### src/rtl/mem_arb_pkg.sv
// rtl/mem_arb_pkg.sv - shared types and defaults for the memory port arbiter
// Purpose: FSM state encoding, owner IDs and default bus/timeout parameters.
// Ports: none (package).
package mem_arb_pkg;

   typedef enum logic [1:0] {
      IDLE  = 2'd0,
      GRANT = 2'd1,
      DONE  = 2'd2
   } state_t;

   localparam logic OWN_IF = 1'b0;
   localparam logic OWN_D  = 1'b1;

   localparam int DEF_AW      = 32;
   localparam int DEF_DW      = 32;
   localparam int DEF_TIMEOUT = 15;

endpackage

### src/rtl/mem_port_arbiter_if.sv
// rtl/mem_port_arbiter_if.sv - requester and memory bus signals of the arbiter
// Purpose: bundles the fetch requester, data requester and memory bus signals.
// Ports (slave = arbiter side):
//   in : if_req, if_addr, d_req, d_we, d_addr, d_wdata, d_be, mem_rdata, mem_ack
//   out: if_rdata, if_mfc, d_rdata, d_mfc, mem_req, mem_we, mem_addr,
//        mem_wdata, mem_be, err, busy
// The master modport is the mirror image, used by requesters / bus models.
interface mem_port_arbiter_if
   import mem_arb_pkg::*;
#(
   parameter int AW = DEF_AW,
   parameter int DW = DEF_DW
);

   logic              if_req;
   logic [AW-1:0]     if_addr;
   logic [DW-1:0]     if_rdata;
   logic              if_mfc;

   logic              d_req;
   logic              d_we;
   logic [AW-1:0]     d_addr;
   logic [DW-1:0]     d_wdata;
   logic [DW/8-1:0]   d_be;
   logic [DW-1:0]     d_rdata;
   logic              d_mfc;

   logic              mem_req;
   logic              mem_we;
   logic [AW-1:0]     mem_addr;
   logic [DW-1:0]     mem_wdata;
   logic [DW/8-1:0]   mem_be;
   logic [DW-1:0]     mem_rdata;
   logic              mem_ack;

   logic              err;
   logic              busy;

   modport slave (
      input  if_req, if_addr, d_req, d_we, d_addr, d_wdata, d_be,
      input  mem_rdata, mem_ack,
      output if_rdata, if_mfc, d_rdata, d_mfc,
      output mem_req, mem_we, mem_addr, mem_wdata, mem_be, err, busy
   );

   modport master (
      output if_req, if_addr, d_req, d_we, d_addr, d_wdata, d_be,
      output mem_rdata, mem_ack,
      input  if_rdata, if_mfc, d_rdata, d_mfc,
      input  mem_req, mem_we, mem_addr, mem_wdata, mem_be, err, busy
   );

endinterface

### src/rtl/bus_timeout_ctr.sv
// rtl/bus_timeout_ctr.sv - saturating GRANT-cycle counter for bus timeout
// Purpose: counts GRANT cycles; flags the last GRANT cycle allowed before abort.
// Ports:
//   clk     in  clock
//   rst     in  synchronous active-high reset
//   clr     in  clear count to 0
//   en      in  count this cycle (saturates at TIMEOUT, never wraps)
//   expired out current cycle is GRANT cycle number TIMEOUT (abort at its end)
module bus_timeout_ctr #(
   parameter int TIMEOUT = 15
) (
   input  logic clk,
   input  logic rst,
   input  logic clr,
   input  logic en,
   output logic expired
);

   localparam int            CW   = $clog2(TIMEOUT + 1);
   localparam logic [CW-1:0] LAST = CW'(TIMEOUT - 1);
   localparam logic [CW-1:0] MAX  = CW'(TIMEOUT);

   logic [CW-1:0] r_cnt;

   always_ff @(posedge clk) begin
      if (rst || clr) begin
         r_cnt <= '0;
      end else if (en && (r_cnt != MAX)) begin
         r_cnt <= r_cnt + CW'(1);
      end
   end

   // Count starts at 0 in the first GRANT cycle, so reaching TIMEOUT-1 means
   // this is the TIMEOUT-th cycle; the counter lands on TIMEOUT at its end.
   assign expired = (r_cnt >= LAST);

endmodule

### src/rtl/mem_port_arbiter.sv
// rtl/mem_port_arbiter.sv - shared memory port arbiter for fetch and load/store
// Purpose: grants the memory bus to fetch or data path (round-robin on ties),
// holds the access until mem_ack or timeout, then pulses the owner's MFC.
// Ports:
//   clk  in  clock
//   rst  in  synchronous active-high reset
//   bus  slave modport of mem_port_arbiter_if (requesters + memory bus)
// All outputs are registered.
module mem_port_arbiter
   import mem_arb_pkg::*;
#(
   parameter int AW      = DEF_AW,
   parameter int DW      = DEF_DW,
   parameter int TIMEOUT = DEF_TIMEOUT
) (
   input logic                 clk,
   input logic                 rst,
   mem_port_arbiter_if.slave   bus
);

   state_t            r_state,     w_state_nxt;
   logic              r_gnt_d,     w_gnt_nxt;
   logic              r_last_d,    w_last_nxt;
   logic              r_mem_req,   w_mem_req_nxt;
   logic              r_mem_we,    w_mem_we_nxt;
   logic [AW-1:0]     r_mem_addr,  w_mem_addr_nxt;
   logic [DW-1:0]     r_mem_wdata, w_mem_wdata_nxt;
   logic [DW/8-1:0]   r_mem_be,    w_mem_be_nxt;
   logic [DW-1:0]     r_if_rdata,  w_if_rdata_nxt;
   logic [DW-1:0]     r_d_rdata,   w_d_rdata_nxt;
   logic              r_if_mfc,    w_if_mfc_nxt;
   logic              r_d_mfc,     w_d_mfc_nxt;
   logic              r_err,       w_err_nxt;
   logic              r_busy,      w_busy_nxt;
   logic              w_pick_d;
   logic              w_cnt_en;
   logic              w_cnt_clr;
   logic              w_expired;

   bus_timeout_ctr #(.TIMEOUT(TIMEOUT)) u_timeout (
      .clk     (clk),
      .rst     (rst),
      .clr     (w_cnt_clr),
      .en      (w_cnt_en),
      .expired (w_expired)
   );

   always_ff @(posedge clk) begin
      if (rst) begin
         r_state     <= IDLE;
         r_gnt_d     <= OWN_IF;
         r_last_d    <= OWN_D;    // first tie goes to fetch
         r_mem_req   <= 1'b0;
         r_mem_we    <= 1'b0;
         r_mem_addr  <= '0;
         r_mem_wdata <= '0;
         r_mem_be    <= '0;
         r_if_rdata  <= '0;
         r_d_rdata   <= '0;
         r_if_mfc    <= 1'b0;
         r_d_mfc     <= 1'b0;
         r_err       <= 1'b0;
         r_busy      <= 1'b0;
      end else begin
         r_state     <= w_state_nxt;
         r_gnt_d     <= w_gnt_nxt;
         r_last_d    <= w_last_nxt;
         r_mem_req   <= w_mem_req_nxt;
         r_mem_we    <= w_mem_we_nxt;
         r_mem_addr  <= w_mem_addr_nxt;
         r_mem_wdata <= w_mem_wdata_nxt;
         r_mem_be    <= w_mem_be_nxt;
         r_if_rdata  <= w_if_rdata_nxt;
         r_d_rdata   <= w_d_rdata_nxt;
         r_if_mfc    <= w_if_mfc_nxt;
         r_d_mfc     <= w_d_mfc_nxt;
         r_err       <= w_err_nxt;
         r_busy      <= w_busy_nxt;
      end
   end

   always_comb begin
      w_state_nxt     = r_state;
      w_gnt_nxt       = r_gnt_d;
      w_last_nxt      = r_last_d;
      w_mem_req_nxt   = r_mem_req;
      w_mem_we_nxt    = r_mem_we;
      w_mem_addr_nxt  = r_mem_addr;
      w_mem_wdata_nxt = r_mem_wdata;
      w_mem_be_nxt    = r_mem_be;
      w_if_rdata_nxt  = r_if_rdata;
      w_d_rdata_nxt   = r_d_rdata;
      w_if_mfc_nxt    = 1'b0;
      w_d_mfc_nxt     = 1'b0;
      w_err_nxt       = 1'b0;
      w_busy_nxt      = r_busy;
      w_cnt_en        = 1'b0;
      w_cnt_clr       = 1'b0;
      // On a tie the previous loser wins; otherwise whoever is asking.
      w_pick_d        = (bus.if_req && bus.d_req) ? ~r_last_d : bus.d_req;

      case (r_state)
         IDLE: begin
            if (bus.if_req || bus.d_req) begin
               w_gnt_nxt     = w_pick_d;
               w_mem_req_nxt = 1'b1;
               w_busy_nxt    = 1'b1;
               w_state_nxt   = GRANT;
               if (w_pick_d == OWN_D) begin
                  w_mem_we_nxt    = bus.d_we;
                  w_mem_addr_nxt  = bus.d_addr;
                  w_mem_wdata_nxt = bus.d_wdata;
                  w_mem_be_nxt    = bus.d_be;
               end else begin
                  w_mem_we_nxt    = 1'b0;
                  w_mem_addr_nxt  = bus.if_addr;
                  w_mem_wdata_nxt = '0;
                  w_mem_be_nxt    = '1;
               end
            end
         end
         GRANT: begin
            w_cnt_en = 1'b1;
            // MFC/err are set on the way into DONE so they are high during DONE.
            if (bus.mem_ack || w_expired) begin
               w_mem_req_nxt = 1'b0;
               w_state_nxt   = DONE;
               w_err_nxt     = ~bus.mem_ack;
               if (r_gnt_d == OWN_D) begin
                  w_d_rdata_nxt = bus.mem_ack ? bus.mem_rdata : '0;
                  w_d_mfc_nxt   = 1'b1;
               end else begin
                  w_if_rdata_nxt = bus.mem_ack ? bus.mem_rdata : '0;
                  w_if_mfc_nxt   = 1'b1;
               end
            end
         end
         DONE: begin
            w_last_nxt  = r_gnt_d;
            w_cnt_clr   = 1'b1;
            w_busy_nxt  = 1'b0;
            w_state_nxt = IDLE;
         end
         default: begin
            w_mem_req_nxt = 1'b0;
            w_busy_nxt    = 1'b0;
            w_cnt_clr     = 1'b1;
            w_state_nxt   = IDLE;
         end
      endcase
   end

   assign bus.mem_req   = r_mem_req;
   assign bus.mem_we    = r_mem_we;
   assign bus.mem_addr  = r_mem_addr;
   assign bus.mem_wdata = r_mem_wdata;
   assign bus.mem_be    = r_mem_be;
   assign bus.if_rdata  = r_if_rdata;
   assign bus.d_rdata   = r_d_rdata;
   assign bus.if_mfc    = r_if_mfc;
   assign bus.d_mfc     = r_d_mfc;
   assign bus.err       = r_err;
   assign bus.busy      = r_busy;

endmodule

### src/flat_wrapper.sv
// flat-port wrapper written by rule: the top's interface ports become plain ports
module mem_port_arbiter_flat import mem_arb_pkg::*;
#(
   parameter int AW      = DEF_AW,
   parameter int DW      = DEF_DW,
   parameter int TIMEOUT = DEF_TIMEOUT
)
  (clk, rst, bus_if_req, bus_if_addr, bus_d_req, bus_d_we, bus_d_addr, bus_d_wdata, bus_d_be, bus_mem_rdata, bus_mem_ack, bus_if_rdata, bus_if_mfc, bus_d_rdata, bus_d_mfc, bus_mem_req, bus_mem_we, bus_mem_addr, bus_mem_wdata, bus_mem_be, bus_err, bus_busy);
  mem_port_arbiter_if #(.AW(AW), .DW(DW)) bus_i ();
  input logic clk;
  input logic rst;
  input wire logic [$bits(bus_i.if_req)-1:0] bus_if_req;
  input wire logic [$bits(bus_i.if_addr)-1:0] bus_if_addr;
  input wire logic [$bits(bus_i.d_req)-1:0] bus_d_req;
  input wire logic [$bits(bus_i.d_we)-1:0] bus_d_we;
  input wire logic [$bits(bus_i.d_addr)-1:0] bus_d_addr;
  input wire logic [$bits(bus_i.d_wdata)-1:0] bus_d_wdata;
  input wire logic [$bits(bus_i.d_be)-1:0] bus_d_be;
  input wire logic [$bits(bus_i.mem_rdata)-1:0] bus_mem_rdata;
  input wire logic [$bits(bus_i.mem_ack)-1:0] bus_mem_ack;
  output wire logic [$bits(bus_i.if_rdata)-1:0] bus_if_rdata;
  output wire logic [$bits(bus_i.if_mfc)-1:0] bus_if_mfc;
  output wire logic [$bits(bus_i.d_rdata)-1:0] bus_d_rdata;
  output wire logic [$bits(bus_i.d_mfc)-1:0] bus_d_mfc;
  output wire logic [$bits(bus_i.mem_req)-1:0] bus_mem_req;
  output wire logic [$bits(bus_i.mem_we)-1:0] bus_mem_we;
  output wire logic [$bits(bus_i.mem_addr)-1:0] bus_mem_addr;
  output wire logic [$bits(bus_i.mem_wdata)-1:0] bus_mem_wdata;
  output wire logic [$bits(bus_i.mem_be)-1:0] bus_mem_be;
  output wire logic [$bits(bus_i.err)-1:0] bus_err;
  output wire logic [$bits(bus_i.busy)-1:0] bus_busy;
  assign bus_i.if_req = bus_if_req;
  assign bus_i.if_addr = bus_if_addr;
  assign bus_i.d_req = bus_d_req;
  assign bus_i.d_we = bus_d_we;
  assign bus_i.d_addr = bus_d_addr;
  assign bus_i.d_wdata = bus_d_wdata;
  assign bus_i.d_be = bus_d_be;
  assign bus_i.mem_rdata = bus_mem_rdata;
  assign bus_i.mem_ack = bus_mem_ack;
  assign bus_if_rdata = bus_i.if_rdata;
  assign bus_if_mfc = bus_i.if_mfc;
  assign bus_d_rdata = bus_i.d_rdata;
  assign bus_d_mfc = bus_i.d_mfc;
  assign bus_mem_req = bus_i.mem_req;
  assign bus_mem_we = bus_i.mem_we;
  assign bus_mem_addr = bus_i.mem_addr;
  assign bus_mem_wdata = bus_i.mem_wdata;
  assign bus_mem_be = bus_i.mem_be;
  assign bus_err = bus_i.err;
  assign bus_busy = bus_i.busy;
  mem_port_arbiter #(.AW(AW), .DW(DW), .TIMEOUT(TIMEOUT)) u_core (.clk(clk), .rst(rst), .bus(bus_i));
endmodule
### config.mk
export PLATFORM = asap7
export DESIGN_NAME = mem_port_arbiter_flat
export DESIGN_NICKNAME = d
export VERILOG_FILES = /design/src/rtl/mem_arb_pkg.sv /design/src/rtl/mem_port_arbiter_if.sv /design/src/rtl/bus_timeout_ctr.sv /design/src/rtl/mem_port_arbiter.sv /design/src/flat_wrapper.sv
export SDC_FILE = /design/constraint.sdc
export NUM_CORES = 1
export LEC_CHECK = 0
export ABC_AREA = 1
export BUFFER_PORTS_ARGS = -buffer_cell BUFx2_ASAP7_75t_R
export CAP_MARGIN = 20
export CORE_ASPECT_RATIO = 1.5
export CORE_MARGIN = 1
export CORE_UTILIZATION = 40
export CORNER = BC
export CTS_CLUSTER_DIAMETER = 30
export CTS_CLUSTER_SIZE = 24
export DETAILED_ROUTE_END_ITERATION = 8
export MAX_ROUTING_LAYER = M5
export PLACE_DENSITY = 0.66
export SETUP_SLACK_MARGIN = 30.0
export SYNTH_ARGS = -nofsm -noshare
export SYNTH_HDL_FRONTEND = slang
export SYNTH_HIERARCHICAL = 1
export SYNTH_MINIMUM_KEEP_SIZE = 0
export SYNTH_SLANG_ARGS = --single-unit
### constraint.sdc
# times in ps, capacitances in fF
create_clock -name clk -period 390 [get_ports clk]
set_clock_uncertainty 10 [all_clocks]
set_input_delay 0 -clock clk [delete_from_list [all_inputs] [get_ports clk]]
set_output_delay 0 -clock clk [all_outputs]
set_load 2 [all_outputs]
==> results of run 1 <==
[cells by family (layout without fill, tap and decap cells)]
logic type,count (synthesis),in the layout,share of synthesized area [%]
AOI/OAI and AO/OA,211,211,22.35
xor gates and xnor gates,1,1,0.1469
buffers and inverters,210,1036,10.47
DFF,146,146,39.01
and+or+nand+nor,297,297,28.03
[state kept, by name (all words and copies together), names as in the netlist, 2 cells and up]
name / cells
u_core/bus.d_rdata: 32
u_core/bus.if_rdata: 32
u_core/bus.mem_addr: 32
u_core/bus.mem_wdata: 32
u_core/bus.mem_be: 4
u_core/u_timeout/r_cnt: 4
u_core/r_state: 2
[layout by cell type, fill, tap and decap left out, types with 7 or more instances in the layout]
master | synthesis | routed
AND2x2 | 81 | 81
NOR2x1 | 60 | 60
OAI21x1 | 82 | 82
BUFx10 | 0 | 16
BUFx2 | 36 | 844
DFFHQNx1 | 146 | 146
NAND2x1 | 92 | 92
AO21x1 | 7 | 7
INVx1 | 150 | 149
NAND3x1 | 52 | 52
AOI21x1 | 121 | 121
BUFx3 | 12 | 9
[metal layers]
layer | GRT usage (%) | part of all wire (%)
M2 | 20.37 | 34
M3 | 20.29 | 52
M4 | 4.425 | 9.8
M5 | 3.661 | 3.8
M6 | - | 0
M7 | - | 0
[critical path, stage by stage (launching register included)]
cell and delay (ps):
DFFHQNx1 49, NAND2x1 25, NOR2x2 44, INVx2 32, BUFx6f 36, AOI21x1 22, BUFx2 21, AOI21x1 9
BUFx2 14, BUFx2 12, BUFx2 13
[worst paths after layout]
path | slack (ps) | end | depth (start not counted)
worst max-delay path | 40 | u_core/bus.mem_addr[11] | 10
worst min-delay path | -40 | u_core/r_gnt_d | 2
worst max register to register | 40 | u_core/bus.mem_addr[11] | 10
worst min register to register | 31 | u_core/u_timeout/r_cnt[3] | 1
[power groups by stage]
stage,combinational [µW],clock [µW],sequential (µW)
2_1_floorplan,238,0,644
3_3_place_gp,324,0,647
3_5_place_dp,326,0,647
4_1_cts,395,574,630
5_1_grt,503,592,632
6_report,485,566,631
[area by class of cell]
cell class,count,area share [%]
inverter,153,3.840
tap,148,2.445
sequential,146,24.12
multi-input combinational,509,31.24
timing repair buffer,852,35.46
clock inverter,2,0.08259
clock buffer,29,2.816
[through the flow]
| step | worst slack, ps | instances | hold WS (ps) |
|---|---|---|---|
| after floorplan | 190.0 | 865 | -5.712 |
| after CTS | 90.42 | 1532 | -56.82 |
| after detailed placement | 112.7 | 1245 | 7.502 |
| after global routing | 30.77 | 1839 | -43.56 |
| final | 40.27 | 1839 | -40.39 |
| after global placement | 115.7 | 1245 | 7.161 |
[what timing repair did]
item | CTS | global route
hold endpoints to repair | 140 | 140
endpoints found under the setup margin | 0 | 0
setup buffers | 0 | 0
hold buffers | 256 | 307
==> results.toml, run 1 <==
[clock_tree]
post_cts_resized = 0
root_buffer = "BUFx4"
ctsLongestPathBuffers = 2
numCtsBuffers = 17
cts_tree = "built"
clkTransAtPathRegs_ps = 11
insertion_delay_ps = 62
cts_htree_levels = 4
cts.sinks = 146

[pwr]
seqPwrFrac_pct = 37.5
vdd_drop_max_mv = 3.758
netSwitchingPower_uw = 479.0
pwr-share-comb_pct = 28.8
clock_power_share_pct = 33.6
leakage_uw = 0.1092
p_int_uw = 1204
sw_frac_of_total_pct = 28.47
powerDensity_nw_per_um2 = 9532
power_uw = 1683

[final_layout]
syn_to_final_growth_pct = 61.74
design_area_um2 = 176.5
utilization_pct = 65.71
layout.area.seq_um2 = 42.57
multi_input_comb_area_um2 = 55.14
n_antenna_cell = 0
drive_gt1_share_pct = 57.89
final_nets = 1817
nFillCells = 1221

[yosys]
synthArstFlopShare_pct = 0
yosysWarnings = 34
synth_area_leader_cell = "DFFHQNx1"
synth_common_cells = "150 x INVx1, 146 x DFFHQNx1, 121 x AOI21x1, 92 x NAND2x1, 82 x OAI21x1"
netlist_instances = 865
synth_seq_area_share_pct = 39.01
yosysUniqueCellTypes = 22
synth-seq-cells = 146
yosys-top-cells-area = "DFFHQNx1 39%, AOI21x1 13%, OAI21x1 8.8%"
synth_most_common_cell = "INVx1"
synth-main-ff-cell = "DFFHQNx1"
synth_top_area_share_pct = 39.01
synth_fp_nets = 1003
syn-cell-area_um2 = 109.1
synth_area_per_cell_um2 = 0.1262

[routing]
vias_per_cell = 5.695
wl_m3_um = 1719
drt-initial-drc-count = 119
wirelength_um = 3317
ant_nets = 0
m2_length_um = 1143
routed-wl-m4_um = 326
num_vias = 10474
wire_per_inst_um = 1.804
drcViolationCount = 0
firstDrtPassIters = 3

[status]
status = "finished with violations"
violations = "negative hold slack"

[timing]
tightestPinTransition_ps = 189.9
hold_viol = 61
finalCritPeriodShare_pct = 89.67
hold_ws_ps = -40.39
fmax_mhz = 2859
setup_viol = 0
maxSlewViolCount = 0
fin_crit_ps = 349.7
fin_setup_tns_ps = 0
rsz0062_at_grt = "no"
slew_headroom_pct = 40.64

[die]
core_area_um2 = 268.7
die_y_um = 22.23
die_area_um2 = 344.3
start_util_pct = 40.63
io_pins = 276
core.rowCount = 74
die_w_um = 15.49

[min_path]
min_path_type = "primary input to flop"
worstHoldStart = "rst"

[global_route]
grt_pass1_vias = 8908
gr-usage-all-layers_pct = 12.98
grt_overflow_total = 0
grt_pass1_wl_um = 4425
grt_max_degree = 67

[placed_design]
numPortBuffers = 275
place_area_um2 = 130.4
hpwl_um = 1883
finalWeightedCongestion = 0.5978

[run]
max_cap_viol_count = 0

[critical_path]
worstSetupPathType = "flop to flop"
startpoint = "u_core/r_state[1]"
worst-path-max-fanout = 66
cp-end-kind = "flop"
reg2reg_from = "u_core/r_state[1]"
cp.required_ps = 435
cp-start-kind = "flop"
crit_arrival_ps = 395
No activity file was read; power rests on OpenSTA's default activity.
==> run 2, diff against run 1 <==
--- a/config.mk
+++ b/config.mk
@@ -12,6 +12,7 @@
 export CORE_MARGIN = 1
 export CORE_UTILIZATION = 40
 export CORNER = BC
+export CTS_BUF_LIST = BUFx4_ASAP7_75t_R
 export CTS_CLUSTER_DIAMETER = 30
 export CTS_CLUSTER_SIZE = 24
 export DETAILED_ROUTE_END_ITERATION = 8
==> run 2 against run 1 <==
Against the previous run: first-iteration DRC count is 38% higher; via count rose by 0.84%; combinational power is 1% lower; non-clock buffer count is the same; sequential power down 0.6%; die area unchanged; flip-flop and latch count unchanged; sequential share of layout area up 0.31 points; the run still ends with negative hold slack unresolved; global-route usage is essentially flat.
==> results.toml, run 2 (synthesis gave the netlist of run 1 again) <==
[final_layout]
drive_gt1_share_pct = 57.89
n_antenna_cell = 0
syn_to_final_growth_pct = 59.66
layout_commonest_cell = "BUFx2"
final_nets = 1817
most-common-layout-cells = "838 x BUFx2, 149 x INVx1, 146 x DFFHQNx1"

[critical_path]
crit_family = "buffers and inverters"
cp-end-kind = "flop"
reg2reg_from = "u_core/r_state[1]"
max_stage_delay_ps = 50
cp.required_ps = 428
worstSetupPathType = "flop to flop"
cp-start-kind = "flop"
critPathMostFrequentCell = "BUFx2"
worstPathCellList = "NAND2x1, NOR2x2, INVx2, BUFx6f, AOI21x1, BUFx2, AOI21x1, BUFx2, BUFx2"
crit_arrival_ps = 382
worst-path-max-fanout = 66
startpoint = "u_core/r_state[1]"
critPathSlowestCell = "DFFHQNx1"
cp_num_buf_inv = 5

[routing]
num_vias = 10562
ant_nets = 0
wl_m3_um = 1705
routed-wl-m4_um = 309
firstDrtPassIters = 4
vias_per_cell = 5.743
m2_length_um = 1159
wirelength_um = 3290
wire_per_inst_um = 1.789
drt-initial-drc-count = 164
drcViolationCount = 0

[global_route]
grt_busiest_layer = "M2"
grt_overflow_total = 0
grt_pass1_wl_um = 4433
grtUsagem3_pct = 20.20
gr-usage-all-layers_pct = 12.97
m2_usage_pct = 20.85
grt_pass1_vias = 8916
grt_max_degree = 67
use_m4_pct = 3.836

[timing]
tightestPinTransition_ps = 222.5
maxSlewViolCount = 0
hold_ws_ps = -8.511
setup_viol = 0
rsz0062_at_grt = "no"
fin_crit_ps = 343.8
fmax_mhz = 2908
hold_viol = 20
slew_headroom_pct = 30.46
finalCritPeriodShare_pct = 88.17
fin_setup_tns_ps = 0

[placed_design]
numPortBuffers = 275
finalWeightedCongestion = 0.5978
hpwl_um = 1883

[clock_tree]
clkTransAtPathRegs_ps = 17
postCtsSetupBuffers = 0
root_buffer = "BUFx4"
numCtsBuffers = 17
ctsLongestPathBuffers = 2
insertion_delay_ps = 55
cts_htree_levels = 4
cts.sinks = 146
post_cts_resized = 0
cts_tree = "built"

[pwr]
clock_power_share_pct = 24.0
leakage_uw = 0.1065
pwr-share-comb_pct = 33.0
netSwitchingPower_uw = 458.4
powerDensity_nw_per_um2 = 8360
sw_frac_of_total_pct = 31.46
p_int_uw = 998.3
seqPwrFrac_pct = 43.0
vdd_drop_max_mv = 2.937

[die]
core_area_um2 = 268.7
die_y_um = 22.23
start_util_pct = 40.63
core.rowCount = 74
die_w_um = 15.49
die_area_um2 = 344.3
io_pins = 276

[min_path]
worstHoldStart = "bus_mem_ack"
min_path_type = "primary input to flop"

[run]
max_cap_viol_count = 0

[status]
status = "finished with violations"
violations = "negative hold slack"
## run 2: changes by cell type in the layout (fill, tap and decap cells not counted), sizes merged
cell and change:
INV +6, BUF -6
## run 2: worst register-to-register path: cells and delay by family (launching register included)
family | cells | stage delay (ps)
buf+inv | 5 | 116
simple gates | 2 | 72
flops | 1 | 50
compound gates | 2 | 88
## run 2: repair_timing
item	in CTS	in global routing
hold endpoints to repair	140	140
hold buffers	256	307
setup endpoints to repair	0	0
## run 2: cell type report
type	instances	area, µm²
clock buffers	23	2.347
repair buffers	852	62.61
inverters	153	6.780
well taps	148	4.316
clock inverters	8	0.4957
fillers	1268	94.39
multi-input cells	509	55.14
flip-flops and latches	146	42.57
## run 2: final timing paths
kind / to / slack (ps) / cells after the start
max reg2reg: u_core/bus.mem_addr[11] / 46 / 9
min: u_core/bus.err / -9 / 3
max: u_core/bus.mem_addr[11] / 46 / 9
min reg2reg: u_core/u_timeout/r_cnt[3] / 31 / 1
## run 2: power by group through the flow
stage	sequential (µW)	combinational, µW	clock, µW
after floorplan	644	238	0
after global placement	647	324	0
after detailed placement	647	326	0
after CTS	626	394	357
after global routing	628	499	372
final	627	480	349
## run 2: metal layers
layer	share of wire, %	vias up
M7	0	-
M6	0	0
M5	3.6	0
M4	9.4	130
M3	52	655
M2	35	5488
M1	-	4289
## run 2: through the flow
step                setup slack, ps  utilization (%)  total power [µW]  area (µm²)  instances
floorplan                     190.0                -             882.5       109.1        865
global placement              115.7            48.53             971.2       130.4       1245
detailed placement            112.7            48.53             972.2       130.4       1245
CTS                           89.61            56.53              1378       151.9       1532
global route                  40.55            64.86              1498       174.3       1839
finish                        46.15            64.86              1457       174.3       1839
